[src/rtl/role_ctrl_pkg.sv]
// Shared constants, types and helpers for the role control register file.
// Response codes, register map indices, CTRL bit positions, strobe expansion.
package role_ctrl_pkg;

    localparam logic [1:0] RESP_OKAY   = 2'b00;
    localparam logic [1:0] RESP_DECERR = 2'b11;

    localparam int REG_CTRL       = 0;
    localparam int REG_IRQ_STATUS = 1;
    localparam int REG_IRQ_ENABLE = 2;

    localparam int CTRL_SOFT_RST_BIT  = 0;
    localparam int CTRL_DOORBELL_BIT  = 1;

    typedef enum logic [1:0] {
        WR_IDLE,
        WR_HAVE_AW,
        WR_HAVE_W,
        WR_HAVE_BOTH
    } wr_state_e;

    // Expands up to 8 byte strobes into a 64-bit bit mask.
    function automatic logic [63:0] strb_to_mask(input logic [7:0] strb);
        logic [63:0] m;
        m = '0;
        for (int b = 0; b < 8; b++) begin
            m[b*8 +: 8] = {8{strb[b]}};
        end
        return m;
    endfunction

endpackage

[src/rtl/role_ctrl_axil_if.sv]
// AXI4-Lite slave handshake engine: latches AW/W independently, commits once
// both are held and B is idle, and registers read data. Emits wr_en/idx/data/mask
// and rd_en/idx; register decode lives in the parent.
module role_ctrl_axil_if
    import role_ctrl_pkg::*;
#(
    parameter int ADDR_WIDTH = 20,
    parameter int DATA_WIDTH = 32,
    parameter int NUM_REGS   = 16,
    localparam int STRB_W    = DATA_WIDTH / 8,
    localparam int OFF_W     = $clog2(STRB_W),
    localparam int IDX_W     = ADDR_WIDTH - OFF_W
) (
    input  logic                  aclk,
    input  logic                  areset,
    input  logic                  s_axi_ctrl_awvalid,
    output logic                  s_axi_ctrl_awready,
    input  logic [ADDR_WIDTH-1:0] s_axi_ctrl_awaddr,
    input  logic [2:0]            s_axi_ctrl_awprot,
    input  logic                  s_axi_ctrl_wvalid,
    output logic                  s_axi_ctrl_wready,
    input  logic [DATA_WIDTH-1:0] s_axi_ctrl_wdata,
    input  logic [STRB_W-1:0]     s_axi_ctrl_wstrb,
    output logic                  s_axi_ctrl_bvalid,
    input  logic                  s_axi_ctrl_bready,
    output logic [1:0]            s_axi_ctrl_bresp,
    input  logic                  s_axi_ctrl_arvalid,
    output logic                  s_axi_ctrl_arready,
    input  logic [ADDR_WIDTH-1:0] s_axi_ctrl_araddr,
    input  logic [2:0]            s_axi_ctrl_arprot,
    output logic                  s_axi_ctrl_rvalid,
    input  logic                  s_axi_ctrl_rready,
    output logic [DATA_WIDTH-1:0] s_axi_ctrl_rdata,
    output logic [1:0]            s_axi_ctrl_rresp,
    output logic                  wr_en,
    output logic [IDX_W-1:0]      wr_idx,
    output logic [DATA_WIDTH-1:0] wr_data,
    output logic [DATA_WIDTH-1:0] wr_mask,
    output logic                  rd_en,
    output logic [IDX_W-1:0]      rd_idx,
    input  logic [DATA_WIDTH-1:0] rd_data
);

    localparam logic [IDX_W:0] NREGS = (IDX_W+1)'(NUM_REGS);

    wr_state_e             wr_state_q, wr_state_d;
    logic [IDX_W-1:0]      aw_idx_q, aw_idx_d;
    logic [DATA_WIDTH-1:0] w_data_q, w_data_d;
    logic [STRB_W-1:0]     w_strb_q, w_strb_d;
    logic                  bvalid_q, bvalid_d;
    logic [1:0]            bresp_q, bresp_d;
    logic                  rvalid_q, rvalid_d;
    logic [DATA_WIDTH-1:0] rdata_q, rdata_d;
    logic [1:0]            rresp_q, rresp_d;

    logic aw_hs;
    logic w_hs;
    logic commit;
    logic wr_ok;
    logic rd_ok;
    logic unused_bits;

    assign unused_bits = ^{s_axi_ctrl_awprot, s_axi_ctrl_arprot,
                           s_axi_ctrl_awaddr[OFF_W-1:0],
                           s_axi_ctrl_araddr[OFF_W-1:0]};

    assign s_axi_ctrl_awready = (wr_state_q == WR_IDLE) ||
                                (wr_state_q == WR_HAVE_W);
    assign s_axi_ctrl_wready  = (wr_state_q == WR_IDLE) ||
                                (wr_state_q == WR_HAVE_AW);
    assign s_axi_ctrl_arready = !rvalid_q;

    assign aw_hs  = s_axi_ctrl_awvalid && s_axi_ctrl_awready;
    assign w_hs   = s_axi_ctrl_wvalid && s_axi_ctrl_wready;
    // Commit only from latched AW/W, and never while a response is pending.
    assign commit = (wr_state_q == WR_HAVE_BOTH) && !bvalid_q;

    assign rd_idx = s_axi_ctrl_araddr[ADDR_WIDTH-1:OFF_W];
    assign rd_en  = s_axi_ctrl_arvalid && s_axi_ctrl_arready;
    assign wr_ok  = ({1'b0, aw_idx_q} < NREGS);
    assign rd_ok  = ({1'b0, rd_idx} < NREGS);

    assign wr_en   = commit && wr_ok;
    assign wr_idx  = aw_idx_q;
    assign wr_data = w_data_q;
    assign wr_mask = DATA_WIDTH'(strb_to_mask(8'(w_strb_q)));

    assign s_axi_ctrl_bvalid = bvalid_q;
    assign s_axi_ctrl_bresp  = bresp_q;
    assign s_axi_ctrl_rvalid = rvalid_q;
    assign s_axi_ctrl_rdata  = rdata_q;
    assign s_axi_ctrl_rresp  = rresp_q;

    always_comb begin
        wr_state_d = wr_state_q;
        aw_idx_d   = aw_idx_q;
        w_data_d   = w_data_q;
        w_strb_d   = w_strb_q;
        bvalid_d   = bvalid_q;
        bresp_d    = bresp_q;

        if (aw_hs) begin
            aw_idx_d = s_axi_ctrl_awaddr[ADDR_WIDTH-1:OFF_W];
        end
        if (w_hs) begin
            w_data_d = s_axi_ctrl_wdata;
            w_strb_d = s_axi_ctrl_wstrb;
        end

        unique case (wr_state_q)
            WR_IDLE: begin
                if (aw_hs && w_hs) wr_state_d = WR_HAVE_BOTH;
                else if (aw_hs)    wr_state_d = WR_HAVE_AW;
                else if (w_hs)     wr_state_d = WR_HAVE_W;
            end
            WR_HAVE_AW: begin
                if (w_hs) wr_state_d = WR_HAVE_BOTH;
            end
            WR_HAVE_W: begin
                if (aw_hs) wr_state_d = WR_HAVE_BOTH;
            end
            WR_HAVE_BOTH: begin
                if (commit) wr_state_d = WR_IDLE;
            end
            default: wr_state_d = WR_IDLE;
        endcase

        if (bvalid_q && s_axi_ctrl_bready) begin
            bvalid_d = 1'b0;
        end
        if (commit) begin
            bvalid_d = 1'b1;
            bresp_d  = wr_ok ? RESP_OKAY : RESP_DECERR;
        end
    end

    always_comb begin
        rvalid_d = rvalid_q;
        rdata_d  = rdata_q;
        rresp_d  = rresp_q;
        if (rvalid_q && s_axi_ctrl_rready) begin
            rvalid_d = 1'b0;
        end
        if (rd_en) begin
            rvalid_d = 1'b1;
            rdata_d  = rd_ok ? rd_data : '0;
            rresp_d  = rd_ok ? RESP_OKAY : RESP_DECERR;
        end
    end

    always_ff @(posedge aclk or posedge areset) begin
        if (areset) begin
            wr_state_q <= WR_IDLE;
            aw_idx_q   <= '0;
            w_data_q   <= '0;
            w_strb_q   <= '0;
            bvalid_q   <= 1'b0;
            bresp_q    <= RESP_OKAY;
            rvalid_q   <= 1'b0;
            rdata_q    <= '0;
            rresp_q    <= RESP_OKAY;
        end else begin
            wr_state_q <= wr_state_d;
            aw_idx_q   <= aw_idx_d;
            w_data_q   <= w_data_d;
            w_strb_q   <= w_strb_d;
            bvalid_q   <= bvalid_d;
            bresp_q    <= bresp_d;
            rvalid_q   <= rvalid_d;
            rdata_q    <= rdata_d;
            rresp_q    <= rresp_d;
        end
    end

endmodule

[src/rtl/role_ctrl_regfile.sv]
// AXI4-Lite control register file for the role: CTRL (soft reset, doorbell),
// W1C IRQ status, IRQ enable, general RW/RO regs. Ports: s_axi_ctrl_*, reg_out,
// ro_in, irq_set, irq, role_soft_rst, doorbell.
module role_ctrl_regfile
    import role_ctrl_pkg::*;
#(
    parameter int                ADDR_WIDTH = 20,
    parameter int                DATA_WIDTH = 32,
    parameter int                NUM_REGS   = 16,
    parameter logic [NUM_REGS-1:0] RO_MASK  = '0,
    parameter int                IRQ_WIDTH  = 8
) (
    input  logic                           aclk,
    input  logic                           areset,
    input  logic                           s_axi_ctrl_awvalid,
    output logic                           s_axi_ctrl_awready,
    input  logic [ADDR_WIDTH-1:0]          s_axi_ctrl_awaddr,
    input  logic [2:0]                     s_axi_ctrl_awprot,
    input  logic                           s_axi_ctrl_wvalid,
    output logic                           s_axi_ctrl_wready,
    input  logic [DATA_WIDTH-1:0]          s_axi_ctrl_wdata,
    input  logic [DATA_WIDTH/8-1:0]        s_axi_ctrl_wstrb,
    output logic                           s_axi_ctrl_bvalid,
    input  logic                           s_axi_ctrl_bready,
    output logic [1:0]                     s_axi_ctrl_bresp,
    input  logic                           s_axi_ctrl_arvalid,
    output logic                           s_axi_ctrl_arready,
    input  logic [ADDR_WIDTH-1:0]          s_axi_ctrl_araddr,
    input  logic [2:0]                     s_axi_ctrl_arprot,
    output logic                           s_axi_ctrl_rvalid,
    input  logic                           s_axi_ctrl_rready,
    output logic [DATA_WIDTH-1:0]          s_axi_ctrl_rdata,
    output logic [1:0]                     s_axi_ctrl_rresp,
    output logic [NUM_REGS*DATA_WIDTH-1:0] reg_out,
    input  logic [NUM_REGS*DATA_WIDTH-1:0] ro_in,
    input  logic [IRQ_WIDTH-1:0]           irq_set,
    output logic                           irq,
    output logic                           role_soft_rst,
    output logic                           doorbell
);

    localparam int IDX_W = ADDR_WIDTH - $clog2(DATA_WIDTH / 8);
    // CTRL, IRQ_STATUS and IRQ_ENABLE are always writable.
    localparam logic [NUM_REGS-1:0] RO_EFF =
        RO_MASK & ~NUM_REGS'(3'b111);
    localparam logic [DATA_WIDTH-1:0] IRQ_MASK =
        DATA_WIDTH'((65'd1 << IRQ_WIDTH) - 65'd1);

    logic                  wr_en;
    logic [IDX_W-1:0]      wr_idx;
    logic [DATA_WIDTH-1:0] wr_data;
    logic [DATA_WIDTH-1:0] wr_mask;
    logic                  rd_en;
    logic [IDX_W-1:0]      rd_idx;
    logic [DATA_WIDTH-1:0] rd_data;

    logic [DATA_WIDTH-1:0] regs_q [NUM_REGS];
    logic [DATA_WIDTH-1:0] regs_d [NUM_REGS];
    logic [DATA_WIDTH-1:0] view   [NUM_REGS];
    logic [DATA_WIDTH-1:0] w1c_mask;
    logic [DATA_WIDTH-1:0] irq_set_ext;
    logic                  irq_q, irq_d;
    logic                  doorbell_q, doorbell_d;

    role_ctrl_axil_if #(
        .ADDR_WIDTH (ADDR_WIDTH),
        .DATA_WIDTH (DATA_WIDTH),
        .NUM_REGS   (NUM_REGS)
    ) u_axil_if (
        .aclk               (aclk),
        .areset             (areset),
        .s_axi_ctrl_awvalid (s_axi_ctrl_awvalid),
        .s_axi_ctrl_awready (s_axi_ctrl_awready),
        .s_axi_ctrl_awaddr  (s_axi_ctrl_awaddr),
        .s_axi_ctrl_awprot  (s_axi_ctrl_awprot),
        .s_axi_ctrl_wvalid  (s_axi_ctrl_wvalid),
        .s_axi_ctrl_wready  (s_axi_ctrl_wready),
        .s_axi_ctrl_wdata   (s_axi_ctrl_wdata),
        .s_axi_ctrl_wstrb   (s_axi_ctrl_wstrb),
        .s_axi_ctrl_bvalid  (s_axi_ctrl_bvalid),
        .s_axi_ctrl_bready  (s_axi_ctrl_bready),
        .s_axi_ctrl_bresp   (s_axi_ctrl_bresp),
        .s_axi_ctrl_arvalid (s_axi_ctrl_arvalid),
        .s_axi_ctrl_arready (s_axi_ctrl_arready),
        .s_axi_ctrl_araddr  (s_axi_ctrl_araddr),
        .s_axi_ctrl_arprot  (s_axi_ctrl_arprot),
        .s_axi_ctrl_rvalid  (s_axi_ctrl_rvalid),
        .s_axi_ctrl_rready  (s_axi_ctrl_rready),
        .s_axi_ctrl_rdata   (s_axi_ctrl_rdata),
        .s_axi_ctrl_rresp   (s_axi_ctrl_rresp),
        .wr_en              (wr_en),
        .wr_idx             (wr_idx),
        .wr_data            (wr_data),
        .wr_mask            (wr_mask),
        .rd_en              (rd_en),
        .rd_idx             (rd_idx),
        .rd_data            (rd_data)
    );

    assign irq_set_ext   = DATA_WIDTH'(irq_set);
    assign irq           = irq_q;
    assign doorbell      = doorbell_q;
    assign role_soft_rst = regs_q[REG_CTRL][CTRL_SOFT_RST_BIT];

    always_comb begin
        reg_out = '0;
        for (int i = 0; i < NUM_REGS; i++) begin
            view[i] = RO_EFF[i] ? ro_in[i*DATA_WIDTH +: DATA_WIDTH]
                                : regs_q[i];
            reg_out[i*DATA_WIDTH +: DATA_WIDTH] = view[i];
        end
    end

    always_comb begin
        rd_data = '0;
        if (rd_en) begin
            for (int i = 0; i < NUM_REGS; i++) begin
                if (rd_idx == IDX_W'(i)) rd_data = view[i];
            end
        end
    end

    always_comb begin
        for (int i = 0; i < NUM_REGS; i++) begin
            regs_d[i] = regs_q[i];
        end
        for (int i = 0; i < NUM_REGS; i++) begin
            if (wr_en && (wr_idx == IDX_W'(i)) && !RO_EFF[i] &&
                (i != REG_IRQ_STATUS)) begin
                regs_d[i] = (regs_q[i] & ~wr_mask) | (wr_data & wr_mask);
            end
        end
        // Doorbell is a pulse, never stored.
        regs_d[REG_CTRL][CTRL_DOORBELL_BIT] = 1'b0;

        w1c_mask = '0;
        if (wr_en && (wr_idx == IDX_W'(REG_IRQ_STATUS))) begin
            w1c_mask = wr_data & wr_mask;
        end
        // Set after clear so a same-cycle set survives the W1C.
        regs_d[REG_IRQ_STATUS] =
            ((regs_q[REG_IRQ_STATUS] & ~w1c_mask) | irq_set_ext) & IRQ_MASK;

        doorbell_d = wr_en && (wr_idx == IDX_W'(REG_CTRL)) &&
                     wr_mask[CTRL_DOORBELL_BIT] && wr_data[CTRL_DOORBELL_BIT];
        irq_d = |(regs_q[REG_IRQ_STATUS] & regs_q[REG_IRQ_ENABLE] & IRQ_MASK);
    end

    always_ff @(posedge aclk or posedge areset) begin
        if (areset) begin
            for (int i = 0; i < NUM_REGS; i++) begin
                regs_q[i] <= '0;
            end
            irq_q      <= 1'b0;
            doorbell_q <= 1'b0;
        end else begin
            for (int i = 0; i < NUM_REGS; i++) begin
                regs_q[i] <= regs_d[i];
            end
            irq_q      <= irq_d;
            doorbell_q <= doorbell_d;
        end
    end

endmodule
[config.mk]
export PLATFORM = asap7
export DESIGN_NAME = role_ctrl_regfile
export DESIGN_NICKNAME = d
export VERILOG_FILES = /design/src/rtl/role_ctrl_pkg.sv /design/src/rtl/role_ctrl_axil_if.sv /design/src/rtl/role_ctrl_regfile.sv
export SDC_FILE = /design/constraint.sdc
export NUM_CORES = 1
export LEC_CHECK = 0
export ABC_CLOCK_PERIOD_IN_PS = 1468
export BUFFER_PORTS_ARGS = -buffer_cell BUFx2_ASAP7_75t_R
export CAP_MARGIN = 20
export CORE_AREA = 1.2 1.2 39.7 39.9
export CORNER = BC
export CTS_BUF_LIST = BUFx8_ASAP7_75t_R
export CTS_CLUSTER_DIAMETER = 15
export DETAILED_ROUTE_END_ITERATION = 10
export DIE_AREA = 0 0 40.9 41.1
export PLACE_DENSITY = 0.54
export REMOVE_ABC_BUFFERS = 1
export SLEW_MARGIN = 40
export SYNTH_ARGS = -nofsm -noshare
export SYNTH_HDL_FRONTEND = slang
export SYNTH_SLANG_ARGS = --single-unit
[constraint.sdc]
# times in ps, capacitances in fF
create_clock -name aclk -period 1468 [get_ports aclk]
set_input_delay 293.6 -clock aclk [delete_from_list [all_inputs] [get_ports aclk]]
set_output_delay 293.6 -clock aclk [all_outputs]
set_load 2 [all_outputs]
Yosys cells after proc, flatten, opt, wreduce, memory -nomap -nowiden
Cells that the tools add are included.

cells by class
  $lt $le $gt $ge = 2
  equal/unequal tests = 37
  mux-type cells = 31
  bitwise logic cells = 36
  reduce and logical (&&, ||, !) cells = 37

operators with widths
  cell                                                  count
  2-to-1 mux 32 bit                                     17
  AND 32 bit                                            16
  OR 32 bit                                             15
  equality test 18 x 4 -> 1 bit, second input constant  16
  equality test 18 x 3 -> 1 bit, second input constant  8
  equality test 18 x 2 -> 1 bit, second input constant  4
  equality test 18 x 1 -> 1 bit, second input constant  2
  zero test 18 bit                                      2
  < comparator 18 x 5 -> 1 bit, second input constant   2
  NOT 32 bit                                            1
  logical AND 1 bit                                     26
  AND 8 bit                                             2
  2-to-1 mux 2 bit                                      8
  2-to-1 mux 8 bit                                      1
  NOT 8 bit                                             1
  OR 8 bit                                              1
  one-hot mux 2 bit (4 select lines)                    1
  OR reduction 8 bit                                    1
  != test 2 x 1 -> 1 bit, second input constant         3
  equality test 2 bit, second input constant            2
  2-to-1 mux 1 bit                                      4
  != test 4 x 2 -> 1 bit, second input constant         1
  AND reduction 4 bit                                   1
  nonzero test 2 bit                                    2
  4 further kinds                                       6

storage, ports and cells
  input port bits = 609
  output and inout bits = 556
  register bits = 583

Logic depth before layout (Yosys ltp)
Gate-level depths: netlist (run 1).

  word-level depth = 18
  mapped depth = 10
  mapped depth without buffers = 7

Modules after synthesis
Synthesis (run 1) repeated with hierarchy kept, for this count alone.

unflattened totals
  cells, all modules = 3,734
  area total of the unflattened synthesis = 491.186 um^2

modules (own cells, without submodules)
  module             area an instance (um^2)  seq. area each (um^2)  cells each  times used
  role_ctrl_regfile  426.159                  185.370                3,281       1
  role_ctrl_axil_if  65.027                   34.875                 453         1

Worst setup path after synthesis (run 1)
OpenSTA, ideal clock, no wires.

  path kind = input -> register
  from = in s_axi_ctrl_araddr[11]
  to = reg u_axil_if.rdata_q[2] (netlist: u_axil_if.s_axi_ctrl_rdata[2])
  required time = 1,453.4 ps
  setup time = 14.6 ps
  setup slack = 955.3 ps
  data arrival time = 498.1 ps
  stages = 9
  path through = OR4x1 BUFx6f OR3x2 BUFx6f OA33x2 OA211x2 AO221x1 AOI211x1 OR2x2

on the way
  longest elaborated chain between the ends = 18

ends and longest elaborated chain
  element                          RTL line                  source
  from (decl)                      role_ctrl_regfile.sv:28   input logic [ADDR_WIDTH-1:0] s_axi_ctrl_araddr,
  zero test 18 bit                 role_ctrl_regfile.sv:118  if (rd_idx == IDX_W'(i)) rd_data = view[i];
  2-to-1 mux 32 bit (16 in a row)  role_ctrl_regfile.sv:118
  2-to-1 mux 32 bit *              role_ctrl_axil_if.sv:146  rdata_d = rd_ok ? rd_data : '0;
  to (signal assigned)             role_ctrl_axil_if.sv:170  rdata_q <= rdata_d;
  to (decl)                        role_ctrl_axil_if.sv:53   logic [DATA_WIDTH-1:0] rdata_q, rdata_d;

Mark *: on every way between the ends. The rest lies on a longest branch, timed or not.
A chain may end at the register's enable or synchronous reset.

Worst setup path in the final report (run 1)
  from = in s_axi_ctrl_araddr[11]
  to = reg u_axil_if.rdata_q[23] (netlist: u_axil_if.s_axi_ctrl_rdata[23])

Same word-level chain as after synthesis.

==> results of run 1 <==
==> per-layer routing <==
layer  up-vias  share of wire [%]  global-route usage [%]
M1       11680                  -                       -
M2       20230                 38                   26.53
M4         532                 11                   4.065
M5           2                4.8                   3.613
M3        2507                 46                   21.75
M6           0                  0                       0
M7           -                  0                       0
==> how the worst max path moves through the flow <==
stage          depth (start not counted)                   from                                    endpoint  slack, ps
2_1_floorplan                          1                 areset                          doorbell$_DFF_PP0_         54
3_3_place_gp                           8  s_axi_ctrl_araddr[11]  u_axil_if.s_axi_ctrl_rdata[28]$_DFFE_PP0P_        818
3_5_place_dp                           9  s_axi_ctrl_araddr[11]  u_axil_if.s_axi_ctrl_rdata[28]$_DFFE_PP0P_        828
4_1_cts                                9  s_axi_ctrl_araddr[11]  u_axil_if.s_axi_ctrl_rdata[23]$_DFFE_PP0P_        908
5_1_grt                                8  s_axi_ctrl_araddr[11]  u_axil_if.s_axi_ctrl_rdata[30]$_DFFE_PP0P_        895
6_report                               9  s_axi_ctrl_araddr[11]  u_axil_if.s_axi_ctrl_rdata[23]$_DFFE_PP0P_        897
==> Yosys cell counts, types with 4 or more instances <==
cell type,count
AOI21x1,28
OR3x1,61
OR2x2,26
AND4x1,23
NAND2x1,553
OA21x2,550
OR4x2,5
OA222x2,7
BUFx2,191
OR2x4,4
OAI22x1,24
OA211x2,50
AO221x1,15
NOR2x1,57
BUFx3,54
AND5x1,24
BUFx6f,4
NOR3x1,5
AO21x1,73
AO32x1,17
INVx1,542
OR3x4,7
AO22x1,11
AND3x1,19
DFFASRHQNx1,581
AND2x2,24
AO21x2,12
OA22x2,114
AOI211x1,13
OAI21x1,9
OR4x1,12
==> stage by stage <==
| step | utilization (%) | hold slack, ps | instance area [um2] | total power [uW] | setup slack (ps) |
|---|---|---|---|---|---|
| CTS | 35.78 | 43.77 | 527.4 | 1239 | 908.0 |
| global route | 35.93 | 45.64 | 529.6 | 1276 | 895.1 |
| detailed placement | 34.47 | 43.42 | 508.1 | 697.7 | 828.4 |
| global placement | 34.30 | 43.42 | 505.6 | 693.1 | 818.0 |
| floorplan | - | 40.76 | 448.9 | 643.1 | 54.32 |
| finish | 35.93 | 44.15 | 529.6 | 1236 | 896.5 |
==> cell type report <==
type | count | area [um2]
clock buffer | 98 | 17.15
sequential | 581 | 220.2
clock inverter | 37 | 2.070
fill | 7547 | 944.5
inverter | 542 | 23.74
timing repair buffer | 645 | 50.84
tap | 356 | 10.38
tie | 606 | 26.51
multi-input combinational | 1753 | 178.7
==> flip-flops by register name (all words and copies together) (netlist names) <==
| name | count |
|---|---|
| u_axil_if.s_axi_ctrl_rdata | 32 |
| u_axil_if.wr_state_q | 2 |
| u_axil_if.s_axi_ctrl_rresp | 1 |
| u_axil_if.s_axi_ctrl_bvalid | 1 |
| u_axil_if.s_axi_ctrl_bresp | 1 |
| u_axil_if.wr_data | 32 |
| doorbell | 1 |
| u_axil_if.w_strb_q | 4 |
| u_axil_if.s_axi_ctrl_rvalid | 1 |
| u_axil_if.wr_idx | 18 |
| irq | 1 |
| reg_out | 487 |
==> cell families (layout without fill, tap and decap cells) <==
group,after synthesis,after routing,synth area share (%)
AO/OA/AOI/OAI,925,925,23.40
buffers and inverters,793,1322,9.768
flip-flops,581,581,49.83
other,2,606,0.01979
AND/OR/NAND/NOR,828,828,16.98
==> cells in the final DEF, fill, tap and decap left out, types with 25 or more instances in the layout <==
cell type / count
TIELOx1: 25
OA22x2: 114
BUFx8: 98
INVx1: 560
AOI21x1: 28
NAND2x1: 551
OR3x1: 59
OA21x2: 550
AO21x1: 73
NOR2x1: 56
OA211x2: 50
DFFASRHQNx1: 581
TIEHIx1: 581
BUFx2: 617
OR2x2: 26
==> power groups by stage <==
stage               Combinational (uW)  Sequential (uW)  Clock (uW)
global placement                   128              565           0
finish                             136              557         544
global route                       143              563         570
CTS                                133              558         548
detailed placement                 132              565           0
floorplan                          108              535           0
==> results.md, run 1 <==
- Post-CTS resize count: 0
- Fraction of layout cells with a size suffix above 1: 36.91%
- CTS sink cnt: 581
- Type of destination of the critical path: register
- Clock Pin Slew Worst Setup and Hold Paths: 11 ps
- Fin crit share: 38.93%
- Avg Vias per Cell: 7.568
- Count of buffer and inverter cells on the critical path: 2
- Final WL: 16450 um
- Synth Warn #: 1
- Setup violators final: 0
- Mapped Area: 442.0 um2
- CP Max Fanout: 24
- CP peak stage delay: 68 ps
- First-pass GRT wire length: 21980 um
- Hold path startpoint: u_axil_if.s_axi_ctrl_bvalid$_DFFE_PP0P_
- Post-synthesis sequential area ratio: 49.83%
- Slew @ Worst Pin: 182.5 ps
- Worst reg2reg endpoint: reg_out[458]$_DFFE_PP0P_
- Hold depth: 1
- Final min period: 571.5 ps
- RSZ-0062 raised after global routing: false
- PwrDens: 2334 nW/um2
- Reg2reg start: u_axil_if.wr_idx[7]$_DFFE_PP0P_
- Setup TNS: 0 ps
- Ranking of synthesized cells by area: DFFASRHQNx1 50%, OA21x2 13%, NAND2x1 11%
- CP Cell Sequence: BUFx2, OR4x1, OR3x4, OR3x1, BUFx3, OA22x2, AND5x1, OAI22x1, AO21x1
- DR WL/cell: 3.563 um
- DP Cell Count: 4476
- Hold Fails Final Rpt: 0
- Antenna-violating nets left: 0
- Ports: 1165
- Drt initial violations: 749
- Gr usage total: 11.36%
- Arr. time, crit path: 627 ps
- Ant diodes: 0
- Hold Crit Class: reg2reg
- Worst setup SP type: input port
- Detailed Place HPWL: 12070 um
- CTS H-Tree Depth: 3
- Number of buffers created by CTS: 75
- Detailed Routing Iterations Pass 1: 4
- I/O Buffers: 617
- Hold endpoint: u_axil_if.s_axi_ctrl_bvalid$_DFFE_PP0P_
- GRT overflow: 0
- Num rows: 142
- Flop-to-flop setup slack: 1127 ps
- Area Overhead vs Synth: 19.83%
- Slew margin rel.: 42.97%
- CP max stage cell: OR3x1
- Max Clock Freq: 1750 MHz
- Hold_buf cts: 0
- Setup bufs post-CTS: 0
- Clk pwr share: 44.0%
- Post-route DRC: 0
- Layout Cells excl Fill: 4618
- Die height: 41.10 um
- Layout net count: 4813
- Via count: 34950
- Clock skew: 6.530 ps
- Crit path max-delay family: simple AND/OR/NAND/NOR gates
- Synth unique cells: 40
- Core area: 1474 um2
- DIE WIDTH: 40.90 um
- Synth Area per Inst: 0.1412 um2
- Pin count of the biggest net entering global routing: 113
- Total net switching power: 469.8 uW
- Switching share of power: 38.01%
- CTS tree: built
- Clock Tree Buf Depth: 3
- Post-synthesis cell count: 3129
- Post-synthesis async set-or-reset flop share: 100.0%
- Max-slew violations: 0
- Clock root cell: BUFx8
- Register bit total from synthesis: 581
- Leak Pwr: 0.2998 uW
- Status: completed
- Sequential power share: 45.0%
- Post-route M2 wirelength: 6306 um
- Later-pin clock latency in the skew report: 74 ps
- Worst VDD drop: 0.8606 mV
- Synth Flop Type: DFFASRHQNx1
- Crit path required time: 1523 ps
- GPL Wtd Cong: 0.5741
- Setup Crit Path Kind: in2reg
- Vias in the first global route: 29350
- M3 wire len: 7510 um
- Comb power frac: 11.0%
- Area leader, netlist: DFFASRHQNx1
- R2r worst-path depth: 6
- Initial core utilization: 29.98%
- Cell internal pwr: 766.0 uW
- Synth top area share: 49.83%
- Max_cap viols: 0
- WL M4: 1842 um
- Total Die Area: 1681 um2
Power figures use the tool's default switching activity.
==> inputs of run 2 (changes only) <==
--- a/config.mk
+++ b/config.mk
@@ -5,7 +5,7 @@
 export SDC_FILE = /design/constraint.sdc
 export NUM_CORES = 1
 export LEC_CHECK = 0
-export ABC_CLOCK_PERIOD_IN_PS = 1468
+export ABC_CLOCK_PERIOD_IN_PS = 555
 export BUFFER_PORTS_ARGS = -buffer_cell BUFx2_ASAP7_75t_R
 export CAP_MARGIN = 20
 export CORE_AREA = 1.2 1.2 39.7 39.9
==> constraint.sdc (replaced) <==
# times in ps, capacitances in fF
create_clock -name aclk -period 555 [get_ports aclk]
set_input_delay 111 -clock aclk [delete_from_list [all_inputs] [get_ports aclk]]
set_output_delay 111 -clock aclk [all_outputs]
set_load 2 [all_outputs]
==> results.md, run 2 (same netlist as run 1, synthesis figures left out) <==
- Status: completed
- Hold Crit Class: in2reg
- Commonest non-fill, non-tap cells in the layout: 617 x BUFx2, 581 x DFFASRHQNx1, 581 x TIEHIx1, 560 x INVx1, 551 x NAND2x1
- Slew @ Worst Pin: 191.0 ps (+8.486 ps)
- Hold WS: 43.64 ps (-0.5179 ps)
- DIE WIDTH: 40.90 um (unchanged)
- Setup Crit Path Kind: in2reg
- Vias in the first global route: 29240 (-0.37%)
- Antenna-violating nets left: 0 (unchanged)
- RSZ-0062 raised after global routing: false
- Worst VDD drop: 2.299 mV (+170%)
- Multi-input logic area: 178.6 um2 (about the same)
- Clock skew: 6.099 ps (-0.4310 ps)
- Num rows: 142 (unchanged)
- Initial core utilization: 29.98% (unchanged)
- Hold_buf cts: 0 (unchanged)
- Detailed Place HPWL: 12350 um (+2.3%)
- Arr. time, crit path: 441 ps (-186 ps)
- Clock Tree Buf Depth: 3 (unchanged)
- I/O Buffers: 617 (unchanged)
- Total Die Area: 1681 um2 (unchanged)
- Max-slew violations: 0 (unchanged)
- Avg Vias per Cell: 7.599 (+0.41%)
- Final min period: 384.3 ps
- Drt initial violations: 719 (-4.0%)
- CTS tree: built
- Type of destination of the critical path: register
- Setup TNS: 0 ps (unchanged)
- Leak Pwr: 0.2984 uW (-0.47%)
- Number of buffers created by CTS: 74 (-1.3%)
- Slew margin rel.: 40.32% (-2.7 points)
- Clock Pin Slew Worst Setup and Hold Paths: 12 ps (about the same)
- Via count: 35090 (+0.41%)
- Setup bufs post-CTS: 0 (unchanged)
- GRT overflow: 0 (unchanged)
- CTS sink cnt: 581 (unchanged)
- Hold Fails Final Rpt: 0 (unchanged)
- Area Overhead vs Synth: 19.34%
- Worst setup SP type: input port
- Clock root cell: BUFx8
- CTS H-Tree Depth: 3 (unchanged)
- Post-route DRC: 0 (unchanged)
- Die height: 41.10 um (unchanged)
- Seq. cell area: 220.2 um2 (unchanged)
- Crit path required time: 612 ps (-911 ps)
- Core area: 1474 um2 (unchanged)
- Max reg flops: 487 (unchanged)
- Final WL: 16600 um (+0.87%)
- Flop-to-flop setup slack: 213 ps (-915 ps)
- GPL Wtd Cong: 0.5780 (+0.68%)
- Max Clock Freq: 2602 MHz
- Layout net count: 4822 (+0.19%)
- Fraction of layout cells with a size suffix above 1: 36.81% (-0.094 points)
- Max_cap viols: 0 (unchanged)
- Ant diodes: 0 (unchanged)
- Post-CTS resize count: 0 (unchanged)
- PwrDens: 6078 nW/um2 (+160%)
- CP Max Fanout: 19 (-21%)
- Final-layout fill cell count: 7394 (-2.0%)
- Detailed Routing Iterations Pass 1: 4 (unchanged)
- Ports: 1165 (unchanged)
- Most common cell after layout, fill and taps aside: BUFx2
- DR WL/cell: 3.594 um (+0.87%)
- Later-pin clock latency in the skew report: 74 ps (about the same)
- Fin crit share: 69.24%
- Pin count of the biggest net entering global routing: 113 (unchanged)
- Setup violators final: 0 (unchanged)
- Gr usage total: 11.46% (+0.10 points)
- First-pass GRT wire length: 22120 um (+0.61%)
## run 2: cell types whose count changed in the layout (fill, tap and decap cells not counted), moves of 2 or more
cell | previous run | this run
BUFx3 | 7 | 21
OR3x1 | 59 | 61
INVx2 | 10 | 7
BUFx16f | 11 | 3
BUFx8 | 98 | 92
BUFx6f | 7 | 12
OR3x2 | 4 | 2
## run 2: final cells by class
type	count	area share, %
Inverter	542	4.500
Clock inverter	33	0.3483
Clock buffer	92	3.052
Tap cell	356	1.968
Sequential cell	581	41.76
Multi-Input combinational cell	1753	33.86
Timing Repair Buffer	655	9.490
Tie cell	606	5.026
## run 2: where the power goes
part / internal [uW] / total (uW) / switching [uW]
logic: 157 / 352 / 195
registers: 1050 / 1470 / 422
clock network: 763 / 1380 / 617
## run 2: per-stage QoR
stage | power, uW | utilization (%) | std cells | instance area, um2 | worst slack (ps)
after global placement | 1839 | 34.38 | 4480 | 506.8 | 98.79
after global routing | 3308 | 35.78 | 4618 | 527.4 | 169.5
final | 3206 | 35.78 | 4618 | 527.4 | 170.7
after detailed placement | 1845 | 34.50 | 4490 | 508.5 | 99.35
after CTS | 3216 | 35.71 | 4615 | 526.5 | 179.9
after floorplan | 1701 | - | 3482 | 448.9 | -676.1
## run 2: worst paths after layout
kind | startpoint | endpoint | cells past startpoint
min in group asynchronous | areset | reg_out[429]$_DFFE_PP0P_ | 3
worst max-delay path | s_axi_ctrl_araddr[11] | u_axil_if.s_axi_ctrl_rdata[30]$_DFFE_PP0P_ | 8
worst min-delay path | s_axi_ctrl_bready | u_axil_if.s_axi_ctrl_bvalid$_DFFE_PP0P_ | 2
max in group asynchronous | areset | reg_out[74]$_DFFE_PP0P_ | 4
worst min register to register | u_axil_if.s_axi_ctrl_bvalid$_DFFE_PP0P_ | u_axil_if.s_axi_ctrl_bvalid$_DFFE_PP0P_ | 1
worst max register to register | u_axil_if.wr_idx[6]$_DFFE_PP0P_ | reg_out[458]$_DFFE_PP0P_ | 6
## run 2: critical path: stages
cell and delay (ps):
BUFx2 11, OR4x1 47, OR3x4 44, OR2x2 21, NOR2x1 67, NOR3x1 67, OA211x2 52, OAI21x1 11
## run 2: per-layer routing
layer / global-route usage, % / wire (um) / up-vias
M1: - / - / 11690
M2: 26.24 / 6203 / 20170
M3: 22.18 / 7650 / 2698
M4: 4.590 / 2003 / 532
M5: 3.395 / 738 / 0
M6: 0 / 0 / 0
M7: 0 / 0 / -
==> inputs of run 3 (changes only) <==
--- a/config.mk
+++ b/config.mk
@@ -5,7 +5,7 @@
 export SDC_FILE = /design/constraint.sdc
 export NUM_CORES = 1
 export LEC_CHECK = 0
-export ABC_CLOCK_PERIOD_IN_PS = 555
+export ABC_CLOCK_PERIOD_IN_PS = 370
 export BUFFER_PORTS_ARGS = -buffer_cell BUFx2_ASAP7_75t_R
 export CAP_MARGIN = 20
 export CORE_AREA = 1.2 1.2 39.7 39.9
==> constraint.sdc (replaced) <==
# times in ps, capacitances in fF
create_clock -name aclk -period 370 [get_ports aclk]
set_input_delay 74 -clock aclk [delete_from_list [all_inputs] [get_ports aclk]]
set_output_delay 74 -clock aclk [all_outputs]
set_load 2 [all_outputs]
==> results.md, run 3 (same netlist as run 1, synthesis figures left out) <==
- Status: completed
- CP Max Fanout: 16 (-3)
- Pin count of the biggest net entering global routing: 63 (-44%)
- Hold depth: 2 (unchanged)
- GRT overflow: 0 (unchanged)
- Die height: 41.10 um (unchanged)
- Slew @ Worst Pin: 170.2 ps (-20.76 ps)
- Cell internal pwr: 2979 uW (+51%)
- PwrDens: 9041 nW/um2 (+49%)
- CTS sink cnt: 581 (unchanged)
- Clock Pin Slew Worst Setup and Hold Paths: 12 ps (about the same)
- Hold Fails Final Rpt: 0 (unchanged)
- CTS H-Tree Depth: 3 (unchanged)
- DIE WIDTH: 40.90 um (unchanged)
- Sequential power share: 45.5% (-0.5 points)
- Commonest non-fill, non-tap cells in the layout: 620 x BUFx2, 581 x DFFASRHQNx1, 581 x TIEHIx1, 564 x INVx1, 552 x NAND2x1
- Max reg flops: 487 (unchanged)
- Fraction of layout cells with a size suffix above 1: 37.76% (+0.95 points)
- I/O Buffers: 617 (unchanged)
- Switching share of power: 38.20% (-0.33 points)
- Fin crit share: 85.59%
- Max_cap viols: 0 (unchanged)
- Worst setup SP type: register
- Placed Area: 514.9 um2 (+1.3%)
- Area Overhead vs Synth: 20.65%
- Number of buffers created by CTS: 74 (unchanged)
- Max Clock Freq: 3158 MHz
- Slew margin rel.: 46.81% (+6.5 points)
- Setup Crit Path Kind: reg2reg
- R2r worst-path depth: 6 (unchanged)
- Gr usage total: 11.53% (+0.062 points)
- Worst VDD drop: 3.259 mV (+42%)
- Post-route DRC: 0 (unchanged)
- Detailed Routing Iterations Pass 1: 4 (unchanged)
- Num rows: 142 (unchanged)
- Clock Tree Buf Depth: 3 (unchanged)
- Antenna-violating nets left: 0 (unchanged)
- Hold Crit Class: in2reg
- Total Die Area: 1681 um2 (unchanged)
- Clk pwr share: 43.3% (+0.3 points)
- Avg Vias per Cell: 7.549 (-0.66%)
- RSZ-0062 raised after global routing: false
- Total chip power: 4821 uW (+50%)
- First-pass GRT wire length: 22260 um (+0.64%)
- Setup bufs post-CTS: 0 (unchanged)
- Final min period: 316.7 ps
- Final WL: 16660 um (+0.42%)
- Max-slew violations: 0 (unchanged)
- Clock root cell: BUFx8
- Via count: 35410 (+0.91%)
- Setup violators final: 0 (unchanged)
- Ant diodes: 0 (unchanged)
- Fin area: 533.2 um2 (+1.1%)
- Comb power frac: 11.2% (+0.2 points)
- Most common cell after layout, fill and taps aside: BUFx2
- Hold WS: 11.72 ps (-31.91 ps)
- Vias in the first global route: 29830 (+2.0%)
- Drt initial violations: 729 (+1.4%)
- Layout net count: 4894 (+1.5%)
- Arr. time, crit path: 376 ps (-66 ps)
- Crit path required time: 429 ps (-183 ps)
- DR WL/cell: 3.552 um (-1.1%)
- Detailed Place HPWL: 12500 um (+1.2%)
- Later-pin clock latency in the skew report: 76 ps (about the same)
- Type of destination of the critical path: register
- Leak Pwr: 0.3060 uW (+2.6%)
- Total net switching power: 1842 uW (+49%)
- Initial core utilization: 29.98% (unchanged)
- Clock skew: 8.043 ps (+1.944 ps)
- Final core occ: 36.17% (+0.39 points)
- Core area: 1474 um2 (unchanged)
- CTS tree: built
- GPL Wtd Cong: 0.5777 (about the same)
- Ports: 1165 (unchanged)
[run 3: stage by stage]
step | setup TNS, ps | worst slack (ps) | cells
6_report | 0 | 53.33 | 4691
2_1_floorplan | -478801 | -824.1 | 3482
5_1_grt | 0 | 45.92 | 4691
3_3_place_gp | 0 | 17.36 | 4562
3_5_place_dp | 0 | 18.44 | 4562
4_1_cts | 0 | 55.53 | 4691
[run 3: cell type report]
class	count	area, um2
tap	356	10.38
fill	7644	940.8
multi-input combinational	1753	178.5
inverter	542	23.74
clock buffer	95	16.62
timing repair buffer	727	55.72
tie	606	26.51
clock inverter	31	1.516
sequential	581	220.2
[run 3: path summary, 6_finish.rpt]
path                                                         start                                       to  slack (ps)
hold reg to reg            u_axil_if.s_axi_ctrl_bvalid$_DFFE_PP0P_  u_axil_if.s_axi_ctrl_bvalid$_DFFE_PP0P_          46
setup reg to reg                   u_axil_if.wr_idx[4]$_DFFE_PP0P_                 reg_out[251]$_DFFE_PP0P_          53
hold / removal                                          irq_set[3]                    reg_out[35]$_DFF_PP0_          12
max in group asynchronous                                   areset                 reg_out[484]$_DFFE_PP0P_         244
min in group asynchronous                                   areset                 reg_out[467]$_DFFE_PP0P_          16
setup / recovery                   u_axil_if.wr_idx[4]$_DFFE_PP0P_                 reg_out[251]$_DFFE_PP0P_          53
[run 3: power groups by stage]
| stage | logic [uW] | clock network, uW | registers (uW) |
|---|---|---|---|
| 3_5_place_dp | 537 | 0 | 2230 |
| 4_1_cts | 539 | 2100 | 2200 |
| 5_1_grt | 570 | 2180 | 2220 |
| 6_report | 538 | 2090 | 2190 |
| 3_3_place_gp | 534 | 0 | 2230 |
| 2_1_floorplan | 427 | 0 | 2120 |
[run 3: worst max-delay path: stages (launching register included)]
cell and delay, ps:
DFFASRHQNx1 45, AND4x1 36, AND5x1 39, AND4x1 48
NAND2x1 31, NOR2x1 57, OA21x2 30
[run 3: routing by layer]
| metal | up-vias | wire length, um | part of all wire (%) | global-route usage (%) |
|---|---|---|---|---|
| M6 | 0 | 0 | 0 | 0 |
| M1 | 11830 | - | - | - |
| M5 | 0 | 699 | 4.2 | 3.236 |
| M2 | 20430 | 6091 | 37 | 25.81 |
| M3 | 2629 | 7705 | 46 | 22.50 |
| M7 | - | 0 | 0 | 0 |
| M4 | 524 | 2167 | 13 | 5.140 |
[run 3: what timing repair did]
item                                   4_1_cts  5_1_grt
resized for setup                            0        0
setup endpoints to repair                    0        0
endpoints found under the hold margin        3        0
hold buffers                                 3        0
